[src/rtl/sr_cmd_pkg.sv]
// Shared types and width helpers for the SR command conditioner.
package sr_cmd_pkg;

   typedef enum logic [1:0] {
      IDLE    = 2'd0,
      PULSE_S = 2'd1,
      PULSE_R = 2'd2,
      GAP     = 2'd3
   } sr_cmd_state_t;

   // Bits needed to hold a count of 0..max_count, never less than one.
   function automatic int unsigned cnt_width(input int unsigned max_count);
      return (max_count < 1) ? 1 : $clog2(max_count + 1);
   endfunction

   function automatic int unsigned max2(input int unsigned a, input int unsigned b);
      return (a > b) ? a : b;
   endfunction

endpackage

[src/rtl/sr_debounce.sv]
// One request channel: 2-flop synchronizer, persistence debounce and
// single-cycle rising-edge request.
module sr_debounce #(
   parameter int unsigned DEBOUNCE_CYCLES = 4
) (
   input  logic clk,
   input  logic rst,
   input  logic raw,
   output logic rise_c
);
   import sr_cmd_pkg::*;

   localparam int unsigned CNT_W = cnt_width(DEBOUNCE_CYCLES);
   localparam logic [CNT_W-1:0] CNT_LAST = CNT_W'(DEBOUNCE_CYCLES - 1);

   logic             sync1;
   logic             sync2;
   logic             deb;
   logic             deb_q;
   logic [CNT_W-1:0] cnt;

   // Counter runs only while the synchronized level disagrees with the accepted one.
   always_ff @(posedge clk) begin
      if (rst) begin
         sync1 <= 1'b0;
         sync2 <= 1'b0;
         deb   <= 1'b0;
         deb_q <= 1'b0;
         cnt   <= '0;
      end else begin
         sync1 <= raw;
         sync2 <= sync1;
         deb_q <= deb;
         if (sync2 == deb) begin
            cnt <= '0;
         end else if (cnt == CNT_LAST) begin
            deb <= sync2;
            cnt <= '0;
         end else begin
            cnt <= cnt + CNT_W'(1);
         end
      end
   end

   assign rise_c = deb & ~deb_q;

endmodule

[src/rtl/sr_cmd_conditioner.sv]
// Turns two bouncy asynchronous request lines into clean, mutually exclusive
// s / r command pulses with a guaranteed idle gap between pulses.
module sr_cmd_conditioner #(
   parameter int unsigned DEBOUNCE_CYCLES = 4,
   parameter int unsigned PULSE_CYCLES    = 1,
   parameter int unsigned GAP_CYCLES      = 2
) (
   input  logic clk,
   input  logic rst,
   input  logic set_raw,
   input  logic reset_raw,
   output logic s,
   output logic r,
   output logic busy,
   output logic conflict
);
   import sr_cmd_pkg::*;

   localparam int unsigned CNT_W = cnt_width(max2(PULSE_CYCLES, GAP_CYCLES));
   localparam logic [CNT_W-1:0] PULSE_LAST = CNT_W'(PULSE_CYCLES - 1);
   localparam logic [CNT_W-1:0] GAP_LAST   = CNT_W'((GAP_CYCLES > 0) ? GAP_CYCLES - 1 : 0);

   sr_cmd_state_t   state;
   logic [CNT_W-1:0] cnt;
   logic            pend_s;
   logic            pend_r;
   logic            set_req_c;
   logic            reset_req_c;
   logic            any_s_c;
   logic            any_r_c;
   logic            serve_c;

   sr_debounce #(.DEBOUNCE_CYCLES(DEBOUNCE_CYCLES)) u_deb_set (
      .clk    (clk),
      .rst    (rst),
      .raw    (set_raw),
      .rise_c (set_req_c)
   );

   sr_debounce #(.DEBOUNCE_CYCLES(DEBOUNCE_CYCLES)) u_deb_reset (
      .clk    (clk),
      .rst    (rst),
      .raw    (reset_raw),
      .rise_c (reset_req_c)
   );

   // Decision point: idle, or the final busy cycle (end of gap, or end of pulse when there is no gap).
   always_comb begin
      any_s_c = pend_s | set_req_c;
      any_r_c = pend_r | reset_req_c;
      serve_c = 1'b0;
      case (state)
         IDLE:             serve_c = 1'b1;
         PULSE_S, PULSE_R: serve_c = (GAP_CYCLES == 0) && (cnt == PULSE_LAST);
         GAP:              serve_c = (cnt == GAP_LAST);
         default:          serve_c = 1'b1;
      endcase
   end

   // FSM, pulse/gap timer, pending flags and registered outputs.
   always_ff @(posedge clk) begin
      if (rst) begin
         state    <= IDLE;
         cnt      <= '0;
         pend_s   <= 1'b0;
         pend_r   <= 1'b0;
         s        <= 1'b0;
         r        <= 1'b0;
         busy     <= 1'b0;
         conflict <= 1'b0;
      end else begin
         conflict <= 1'b0;
         if (serve_c) begin
            cnt    <= '0;
            pend_s <= 1'b0;
            pend_r <= 1'b0;
            if (any_s_c && any_r_c) begin
               state    <= IDLE;
               s        <= 1'b0;
               r        <= 1'b0;
               busy     <= 1'b0;
               conflict <= 1'b1;
            end else if (any_s_c) begin
               state <= PULSE_S;
               s     <= 1'b1;
               r     <= 1'b0;
               busy  <= 1'b1;
            end else if (any_r_c) begin
               state <= PULSE_R;
               s     <= 1'b0;
               r     <= 1'b1;
               busy  <= 1'b1;
            end else begin
               state <= IDLE;
               s     <= 1'b0;
               r     <= 1'b0;
               busy  <= 1'b0;
            end
         end else begin
            pend_s <= any_s_c;
            pend_r <= any_r_c;
            if ((state == PULSE_S || state == PULSE_R) && cnt == PULSE_LAST) begin
               state <= GAP;
               s     <= 1'b0;
               r     <= 1'b0;
               cnt   <= '0;
            end else begin
               cnt <= cnt + CNT_W'(1);
            end
         end
      end
   end

endmodule
[config.mk]
export PLATFORM = ihp-sg13g2
export DESIGN_NAME = sr_cmd_conditioner
export DESIGN_NICKNAME = d
export VERILOG_FILES = /design/src/rtl/sr_cmd_pkg.sv /design/src/rtl/sr_debounce.sv /design/src/rtl/sr_cmd_conditioner.sv
export SDC_FILE = /design/constraint.sdc
export NUM_CORES = 1
export LEC_CHECK = 0
export ABC_AREA = 1
export BUFFER_PORTS_ARGS = -buffer_cell sg13g2_buf_2
export CORE_MARGIN = 17
export CORE_UTILIZATION = 34
export CTS_CLUSTER_SIZE = 4
export DETAILED_ROUTE_END_ITERATION = 6
export GPL_TIMING_DRIVEN = 1
export PLACE_DENSITY_LB_ADDON = 0.05
export SLEW_MARGIN = 25
export SYNTH_ARGS = -nofsm -noshare
export SYNTH_HDL_FRONTEND = slang
export SYNTH_SLANG_ARGS = --single-unit
[constraint.sdc]
create_clock -name clk -period 1.7 [get_ports clk]
set_input_delay 0.255 -clock clk [delete_from_list [all_inputs] [get_ports clk]]
set_output_delay 0.255 -clock clk [all_outputs]
set_load 0.02 [all_outputs]
==> results of run 1 <==
==> routing by layer <==
layer   vias up  wire length, µm
Metal5        -                0
Metal3        0             1030
Metal4        0                0
Metal1      382                -
Metal2      263             1130
==> cells by family (layout without fill, tap and decap cells) <==
logic type             after synthesis  count (layout)  synth area share
other                                1              24           0.00398
flip-flops                          24              24             0.644
AND/OR/NAND/NOR                     50              50             0.240
AO/OA/AOI/OAI                        8               8            0.0398
buffers and inverters               15              27            0.0567
XOR/XNOR                             2               2            0.0159
==> worst paths after layout <==
kind                              startpoint                      endpoint
setup / recovery                         rst             cnt[1]$_SDFF_PP0_
hold / removal                     reset_raw  u_deb_reset.sync1$_SDFF_PP0_
setup reg to reg           cnt[1]$_SDFF_PP0_             cnt[1]$_SDFF_PP0_
hold reg to reg   u_deb_set.sync1$_SDFF_PP0_    u_deb_set.sync2$_SDFF_PP0_
==> synthesized netlist by cell type <==
master | count | area share
nor3_1 | 2 | 0.0099
nand4_1 | 1 | 0.0060
o21ai_1 | 4 | 0.020
nor2_1 | 13 | 0.052
nand3_1 | 7 | 0.035
nand2_1 | 12 | 0.048
nor3_2 | 1 | 0.0089
and3_1 | 2 | 0.014
inv_1 | 12 | 0.036
nor2b_1 | 6 | 0.030
a21oi_1 | 4 | 0.020
buf_8 | 1 | 0.013
nand2_2 | 3 | 0.018
xnor2_1 | 2 | 0.016
dfrbpq_1 | 24 | 0.64
tiehi | 1 | 0.0040
nand2b_1 | 1 | 0.0050
nand3b_1 | 2 | 0.014
inv_2 | 2 | 0.0080
==> area by class of cell <==
cell class / instances / area (µm²)
Timing Repair Buffer: 8 / 70.8
Multi-Input combinational cell: 60 / 539
Clock buffer: 5 / 72.6
Sequential cell: 24 / 1180
Inverter: 14 / 79.8
Fill cell: 310 / 2850
Tie cell: 24 / 174
==> flip-flops by register name (all words and copies together), names as in the netlist <==
| register | flops |
|---|---|
| u_deb_reset.cnt | 3 |
| u_deb_set.cnt | 3 |
| cnt | 2 |
| state | 2 |
| busy | 1 |
| conflict | 1 |
| pend_r | 1 |
| pend_s | 1 |
| r | 1 |
| s | 1 |
| u_deb_reset.deb | 1 |
| u_deb_reset.deb_q | 1 |
| u_deb_reset.sync1 | 1 |
| u_deb_reset.sync2 | 1 |
| u_deb_set.deb | 1 |
| u_deb_set.deb_q | 1 |
| u_deb_set.sync1 | 1 |
| u_deb_set.sync2 | 1 |
==> cells in the final DEF, fill, tap and decap left out, types with 4 or more instances in the layout <==
cell type,instances
dfrbpq_1,24
tiehi,24
nor2_1,13
inv_1,12
nand2_1,12
nand3_1,7
buf_2,7
nor2b_1,6
buf_4,5
o21ai_1,4
a21oi_1,4
==> power groups by stage <==
stage          Clock, mW  Combinational, mW  Sequential [mW]
2_1_floorplan          0             0.0255            0.786
3_3_place_gp           0             0.0306            0.787
3_5_place_dp           0             0.0300            0.787
4_1_cts            0.235             0.0300            0.777
5_1_grt            0.255             0.0354            0.776
6_report           0.225             0.0305            0.777
==> critical path: stages <==
cell,delay (ns)
buf_2,0.07
buf_1,0.15
nor3_2,0.22
inv_1,0.09
a21oi_1,0.07
==> qor.csv, run 1 <==
metric,value,unit
status,completed,
tns,0,ns
drc,0,
max_freq,1260,MHz
drtIter0Drc,15,
route.vias.total,645,
postCtsSetupBuffers,0,
leakage,185,nW
cts_buffer_depth,2,
antenna_found_initial,0,
port_buffers,7,
synthDistinctLibCells,19,
hold_class,in -> reg,
viasPerCell,4.78,
cts_tree,done,
clk_pin_slew,0.04,ns
use_metal3,0.0519,
r2r_cells,6,
stdcell_area,0.00211,mm²
grt_use_total,0.0299,
p_clk_frac,0.218,
layout-drive-gt1-share,0.133,
slew_violations,0,
post-route-period-util,0.467,
ant_nets,0,
dpl_cell_area,0.00204,mm²
ys_warn_count,1,
hold_buffers,0,
antenna_cells,0,
reg2reg_slack,0.91,ns
fin_skew,0.00235,ns
min_period,0.794,ns
cts-resized-gates,0,
switching_share,0.136,
tap_cells,0,
overflow,0,
grt_pass1_wl,3.47,mm
setup.worst_path.end_class,flip-flop,
criticalPathCategory,in -> reg,
internal_power,0.892,mW
rsz0062_at_grt,no,
grt_max_degree,9,
dp_slack,0.698,ns
drv_cap,0,
initial_utilization,0.368,
globalRoutemetal2Util,0.0694,
finalHoldViolCount,0,
peakVddDrop,1.88,mV
ys_ff_latch,24,
std_cell_rows,18,
use_metal4,0,
combPwrFrac,0.030,
dpl.hpwl,1.66,mm
p_per_area,489,mW/mm²
relSlewSlack,0.920,
wl,2.16,mm
whs,0.209,ns
cts.sinks,24,
wl_per_cell,16.0,µm
p_sw,0.141,mW
timing.final.ws_setup,0.906,ns
syn_inst,100,
routabilityCongestion,0.451,
finalCoreUtilization,0.425,
cp.required,1.77,ns
dp_cells,130,
start_kind,primary input,
pwr-share-seq,0.753,
area_growth,15.7,%
arrival,0.86,ns
grt_pass1_vias,669,
die_h,107,µm
synth_area,0.00183,mm²
finalPower,1.03,mW
pin_count,8,
busiest_layer,Metal2,
cp_max_fo,8,
design.core.area,0.00496,mm²
whs_path_depth,2,
die_x,107,µm
stdcell_count,135,
yosysSeqAreaShare,0.644,
dieArea,0.0115,mm²
drv_fanout,0,
insertion_delay,0.19,ns
firstDrtPassIters,3,
avgSynthCellArea,18.3,µm²
clock_tree.root_cell,buf_4,
finalSetupViolCount,0,
fin_nets,141,
tightest_slew,0.200,ns
numCtsBuffers,5,
htree_levels,2,
No activity file was read; power rests on OpenSTA's default activity.
==> run 2, diff against run 1 <==
--- a/config.mk
+++ b/config.mk
@@ -5,7 +5,7 @@
 export SDC_FILE = /design/constraint.sdc
 export NUM_CORES = 1
 export LEC_CHECK = 0
-export ABC_AREA = 1
+export ABC_AREA = 0
 export BUFFER_PORTS_ARGS = -buffer_cell sg13g2_buf_2
 export CORE_MARGIN = 17
 export CORE_UTILIZATION = 34
==> constraint.sdc (replaced) <==
create_clock -name clk -period 0.8 [get_ports clk]
set_input_delay 0.12 -clock clk [delete_from_list [all_inputs] [get_ports clk]]
set_output_delay 0.12 -clock clk [all_outputs]
set_load 0.02 [all_outputs]
==> run 2 against run 1 <==
Effect of this change:
- hold slack got worse by 0.13 ns
- sequential power rose by 110%
- design area rose by 12%
- the flow now finishes with violations (negative setup slack)
- area after synthesis rose by 0.80%
- critical path type is now reg -> reg
- global-route usage rose by 0.45 points
- largest power group unchanged
- setup slack got worse by 0.96 ns
- wire length rose by 17%
- first-iteration DRC count did not move
- sequential share of layout area fell by 5.7 points
==> qor.csv, run 2 <==
metric,value,unit,change
peakVddDrop,3.14,mV,+67%
port_buffers,7,,unchanged
post-route-period-util,1.07,,
top_regs,"u_deb_reset.cnt x3, u_deb_set.cnt x3",,
start_kind,flip-flop,,
grt_use_total,0.0344,,+0.00453
yosys-top-cells-area,"dfrbpq_1, nor3_1, xnor2_1",,
synth_top_area_frac,0.639,,-0.00508
drtIter0Drc,15,,unchanged
numCtsBuffers,5,,unchanged
grt_pass1_wl,3.99,mm,+15%
timing.final.ws_setup,-0.0531,ns,-0.959 ns
finalCoreUtilization,0.477,,+0.0512
synth_top_area_cell,dfrbpq_1,,
cp_cell_sequence,nand3b_1 -> mux2_2 -> nor4_2 -> a21o_1,,
routabilityCongestion,0.453,,+0.42%
antenna_found_initial,0,,unchanged
synth_common_cells,"dfrbpq_1, nor3_1, nand2_1, nor2b_1, a21oi_1",,
relSlewSlack,0.938,,+0.0176
insertion_delay,0.19,ns,about the same
synth_area,0.00184,mm²,+0.80%
drv_cap,0,,unchanged
design.core.area,0.00496,mm²,unchanged
pin_count,8,,unchanged
htree_levels,2,,unchanged
clk_pin_slew,0.05,ns,about the same
cp_max_fo,6,,-2
initial_utilization,0.371,,+0.00292
synthDistinctLibCells,19,,unchanged
status,finished with violations,,
route.vias.total,718,,+11%
area_growth,28.6,%,
p_per_area,986,mW/mm²,+100%
hold_start,reset_raw,,
mostFrequentLayoutCells,"tiehi, buf_1, dfrbpq_1, nor3_1, buf_2",,
layout-drive-gt1-share,0.196,,+0.0626
cpPeakStageDelay,0.21,ns,about the same
std_cell_rows,18,,unchanged
hold_buffers,0,,unchanged
die_h,108,µm,+0.27%
max_freq,1170,MHz,
wl,2.52,mm,+17%
ys_warn_count,1,,unchanged
arrival,0.93,ns,+0.07 ns
fin_nets,151,,+7.1%
dpl.hpwl,1.81,mm,+8.8%
cts_tree,done,,
die_x,108,µm,+0.27%
antenna_cells,0,,unchanged
min_period,0.853,ns,
criticalPathCategory,reg -> reg,,
rr_startpoint,cnt[1]$_SDFF_PP0_,,
cp.required,0.88,ns,-0.89 ns
finalSetupViolCount,8,,+8
cp-startpoint,cnt[1]$_SDFF_PP0_,,
syn_inst,92,,-8.0%
drc,0,,unchanged
yosysSeqAreaShare,0.639,,-0.00508
cts_buffer_depth,2,,unchanged
cts.sinks,24,,unchanged
leakage,167,nW,-9.6%
tightest_slew,0.156,ns,-0.0440 ns
whs,0.0766,ns,-0.132 ns
tap_cells,0,,unchanged
firstDrtPassIters,4,,+1
ys_ff_latch,24,,unchanged
violations,negative setup slack,,
setup.worst_path.end_class,flip-flop,,
grt_pass1_vias,724,,+8.2%
overflow,0,,unchanged
viasPerCell,4.85,,+1.5%
stdcell_count,148,,+9.6%
wl_per_cell,17.0,µm,+6.6%
dpl_cell_area,0.00218,mm²,+6.9%
finalHoldViolCount,0,,unchanged
slew_violations,0,,unchanged
stdcell_area,0.00237,mm²,+12%
fill_cells,309,,-0.32%
ys.flop_type,dfrbpq_1,,
final_common_cell,tiehi,,
slowest_stage,mux2_2,,
rsz0062_at_grt,yes,,
grt_max_degree,8,,-1
fin_skew,0.00206,ns,-0.000284 ns
finalPower,2.33,mW,+130%
hold_class,in -> reg,,
dp_cells,136,,+4.6%
drv_fanout,0,,unchanged
dieArea,0.0116,mm²,+0.54%
post-synth-top-count-cell,dfrbpq_1,,
clock_tree.root_cell,buf_4,,
ant_nets,0,,unchanged
avgSynthCellArea,20.0,µm²,+9.6%
-- run 2: cell count changes after synthesis, sizes merged, moves of 4 or more --
| cell | delta |
|---|---|
| a21o | +4 |
| nor2 | -8 |
| nand2 | -8 |
| nand3 | -7 |
| inv | -10 |
| nor3 | +11 |
| nor4 | +4 |
-- run 2: where the power goes --
part	switching [mW]	internal, mW
clock network	0.264	0.273
registers	0.00982	1.66
logic	0.0799	0.0501
-- run 2: final timing paths --
path                            slack (ns)                            to  depth (start not counted)
worst max register to register       -0.05                r$_SDFFE_PP0P_                          4
worst min register to register        0.26  u_deb_reset.sync2$_SDFF_PP0_                          1
worst max-delay path                 -0.05                r$_SDFFE_PP0P_                          4
worst min-delay path                  0.08  u_deb_reset.sync1$_SDFF_PP0_                          2
-- run 2: cell families after synthesis --
logic type	after synthesis	share of synthesized area
DFF	24	0.639
muxes	1	0.0108
other	1	0.00394
xor gates and xnor gates	5	0.0394
buffers and inverters	7	0.0237
and+or+nand+nor	40	0.203
AOI/OAI and AO/OA	14	0.0799
-- run 2: layout make-up --
class / count / area [µm²] / share of cell area
multi-input combinational: 60 / 675 / 0.285
tie: 24 / 174 / 0.0736
sequential: 24 / 1180 / 0.499
clock buffer: 8 / 94.3 / 0.0399
inverter: 4 / 21.8 / 0.00920
timing repair buffer: 28 / 220 / 0.0928
-- run 2: stage by stage --
step	TNS, ns	setup WS [ns]
after floorplan	0	0.00267
after global placement	-0.152	-0.0488
after detailed placement	-0.243	-0.0728
after CTS	-0.173	-0.0609
after global routing	-0.768	-0.121
final	-0.269	-0.0531
-- run 2: what timing repair did --
| item | in CTS | in global routing |
|---|---|---|
| endpoints found under the setup margin | 7 | 10 |
| gates resized for setup | 3 | 7 |
| setup buffers | 2 | 2 |
| pin swaps | 1 | 4 |
-- run 2: critical path: cells and delay by family, from the launching register on --
family,cells,cell delay [ns]
AOI/OAI and AO/OA,1,0.10
DFF,1,0.19
muxes,1,0.21
and+or+nand+nor,2,0.24
-- run 2: per-layer routing --
layer / GRT usage / vias up / wire [µm]
Metal5: 0 / - / 0
Metal4: 0 / 0 / 45
Metal3: 0.0509 / 6 / 1020
Metal2: 0.0916 / 291 / 1450
Metal1: - / 421 / -
==> run 3, diff against run 2 <==
--- a/config.mk
+++ b/config.mk
@@ -16,4 +16,5 @@
 export SLEW_MARGIN = 25
 export SYNTH_ARGS = -nofsm -noshare
 export SYNTH_HDL_FRONTEND = slang
+export SYNTH_HIERARCHICAL = 1
 export SYNTH_SLANG_ARGS = --single-unit
==> run 3 against run 2 <==
Effect of this change:
- the run still ends with negative setup slack unresolved
- first-iteration DRC count increased by 40%
- clock power decreased by 12%
- cell count rose by 1.4%
- setup slack gained 0.0070 ns
- combinational power is 11% higher
- sequential share of layout area shrank 0.75 points
- critical path type unchanged
- largest power group unchanged
==> qor.csv, run 3 <==
metric,value,unit,change
status,finished with violations,,
violations,negative setup slack,,
criticalPathCategory,reg -> reg,,
cp_cell_sequence,nand2b_1 -> o21ai_1 -> buf_8 -> mux2_1,,
p_sw,0.322,mW,-9.1%
clock_tree.root_cell,buf_4,,
fin_nets,156,,+3.3%
whs,0.0792,ns,+0.00258 ns
finalHoldViolCount,0,,unchanged
stdcell_count,150,,+1.4%
finalPower,2.28,mW,-2.2%
rsz0062_at_grt,yes,,
synth_area,0.00191,mm²,+4.0%
p_per_area,949,mW/mm²,-3.7%
antenna_cells,0,,unchanged
tightest_slew,0.172,ns,+0.0155 ns
stdcell_area,0.00240,mm²,+1.5%
tns,-0.117,ns,+0.152 ns
overflow,0,,unchanged
holdPathEnd,u_deb_reset/sync1$_SDFF_PP0_,,
grt_max_degree,9,,+1
synthDistinctLibCells,21,,+2
viasPerCell,4.91,,+1.1%
post-route-period-util,1.06,,-0.00873
hold_class,in -> reg,,
fin_skew,0.00177,ns,-0.000294 ns
grt_pass1_wl,4.54,mm,+14%
use_metal4,0,,unchanged
wl_metal2,1.49,mm,+3.0%
crit_family,flip-flops,,
layout-drive-gt1-share,0.167,,-0.0293
cts_tree,done,,
r2r_cells,4,,unchanged
cp_max_fo,7,,+1
antenna_found_initial,0,,unchanged
mostFrequentLayoutCells,"tiehi, dfrbpq_1, buf_1, nor3_1, nor2b_1",,
die_x,109,µm,+1.4%
rr_startpoint,cnt[1]$_SDFF_PP0_,,
internal_power,1.96,mW,-1.0%
min_period,0.846,ns,-0.00698 ns
firstDrtPassIters,3,,-1
setup.worst_path.end_class,flip-flop,,
ys.flop_type,dfrbpq_1,,
tap_cells,0,,unchanged
finalCoreUtilization,0.450,,-0.0270
cp-startpoint,cnt[1]$_SDFF_PP0_,,
ys_ff_latch,24,,unchanged
fill_cells,338,,+9.4%
hold_start,reset_raw,,
top_regs,"u_deb_reset/cnt x3, u_deb_set/cnt x3",,
finalSetupViolCount,4,,-4
ys_warn_count,5,,+4
clk_pin_slew,0.04,ns,about the same
yosys-top-cells-area,"dfrbpq_1, nor2b_1, nor3_1",,
cp.required,0.87,ns,about the same
drc,0,,unchanged
port_buffers,7,,unchanged
numCtsBuffers,5,,unchanged
insertion_delay,0.19,ns,about the same
worst_r2r_endpoint,s$_SDFFE_PP0P_,,
drv_cap,0,,unchanged
avgSynthCellArea,19.9,µm²,-0.29%
post-synth-top-count-cell,dfrbpq_1,,
busiest_layer,Metal2,,
leakage,190,nW,+14%
dpl.hpwl,1.98,mm,+9.5%
globalRoutemetal2Util,0.0905,,-0.00106
slew_violations,0,,unchanged
switching_share,0.141,,-0.0107
slowest_stage,dfrbpq_2,,
p_clk_frac,0.206,,-0.024
peakVddDrop,4.45,mV,+42%
wl,2.67,mm,+6.0%
ant_nets,0,,unchanged
cpPeakStageDelay,0.19,ns,-0.02 ns
pin_count,8,,unchanged
dieArea,0.0119,mm²,+2.8%
grt_pass1_vias,771,,+6.5%
start_kind,flip-flop,,
final_common_cell,tiehi,,
hold_buffers,0,,unchanged
relSlewSlack,0.931,,-0.00617
combPwrFrac,0.063,,+0.007
dr_wl_metal4,11,µm,-76%
synth_common_cells,"dfrbpq_1, nor2b_1, nor3_1, xnor2_1",,
route.vias.total,736,,+2.5%
die_h,109,µm,+1.4%
path_buf_inv,1,,+1
area_growth,25.5,%,
synth_top_area_frac,0.614,,-0.0248
dpl_cell_area,0.00229,mm²,+5.0%
reg2reg_slack,-0.05,ns,about the same
max_freq,1180,MHz,+0.82%
std_cell_rows,19,,+1
syn_inst,96,,+4.3%
use_metal3,0.0579,,+0.00699
routabilityCongestion,0.456,,+0.60%
whs_path_depth,2,,unchanged
initial_utilization,0.358,,-0.0124
synth_top_area_cell,dfrbpq_1,,
grt_use_total,0.0360,,+0.00163
wl_per_cell,17.8,µm,+4.5%
drv_fanout,0,,unchanged
arrival,0.92,ns,about the same
yosysSeqAreaShare,0.614,,-0.0248
dp_slack,-0.0690,ns,+0.00373 ns
dr_wl_metal3,1.16,mm,+14%
cts.sinks,24,,unchanged
pwr-share-seq,0.730,,+0.016
drtIter0Drc,21,,+6
dp_cells,143,,+5.1%
design.core.area,0.00534,mm²,+7.6%
htree_levels,2,,unchanged
cts_buffer_depth,2,,unchanged
timing.final.ws_setup,-0.0462,ns,+0.00698 ns
## run 3: cell types whose count changed in the layout (fill, tap and decap cells not counted), sizes merged, moves of 3 or more
| cell | before | now |
|---|---|---|
| a21o | 4 | 0 |
| nand2 | 7 | 2 |
| nor3 | 14 | 11 |
| or2 | 1 | 4 |
| a21oi | 6 | 3 |
| nor2b | 7 | 12 |
| nand2b | 0 | 4 |
| mux2 | 1 | 4 |
## run 3: logic make-up after synthesis
logic type,after synthesis,synth area share
flops,24,0.614
other cells,3,0.0114
compound gates,8,0.0445
xor+xnor,6,0.0455
simple gates,45,0.220
mux,4,0.0379
buf+inv,6,0.0265
## run 3: worst max path at each step
stage	endpoint	slack [ns]	cells past startpoint
after floorplan	r$_SDFFE_PP0P_	0.01	4
after global placement	conflict$_SDFF_PP0_	-0.04	5
after detailed placement	s$_SDFFE_PP0P_	-0.07	4
after CTS	s$_SDFFE_PP0P_	-0.06	4
after global routing	s$_SDFFE_PP0P_	-0.11	4
final	s$_SDFFE_PP0P_	-0.05	4
## run 3: power by group through the flow
stage                     clock network [mW]  registers, mW  logic, mW
after global routing                   0.539           1.66      0.164
after detailed placement                   0           1.68      0.142
after floorplan                            0           1.69     0.0788
final                                  0.470           1.67      0.144
after CTS                              0.498           1.66      0.146
after global placement                     0           1.68      0.141
## run 3: cell type report
type,count,area [µm²],share of cell area
multi-input combinational,63,688,0.286
inverter,4,21.8,0.00906
tie,24,174,0.0725
sequential,24,1180,0.492
clock buffer,5,72.6,0.0302
timing repair buffer,30,265,0.110
## run 3: routing by layer
layer   share of wire  vias to the layer above
Metal1              -                      427
Metal2           0.56                      307
Metal3           0.44                        2
Metal4         0.0041                        0
Metal5              0                        -
## run 3: timing repair
action	CTS	global route
setup buffers	1	1
pin swaps	1	0
endpoints found under the setup margin	6	8
endpoints found under the hold margin	0	0
gates resized for setup	4	4
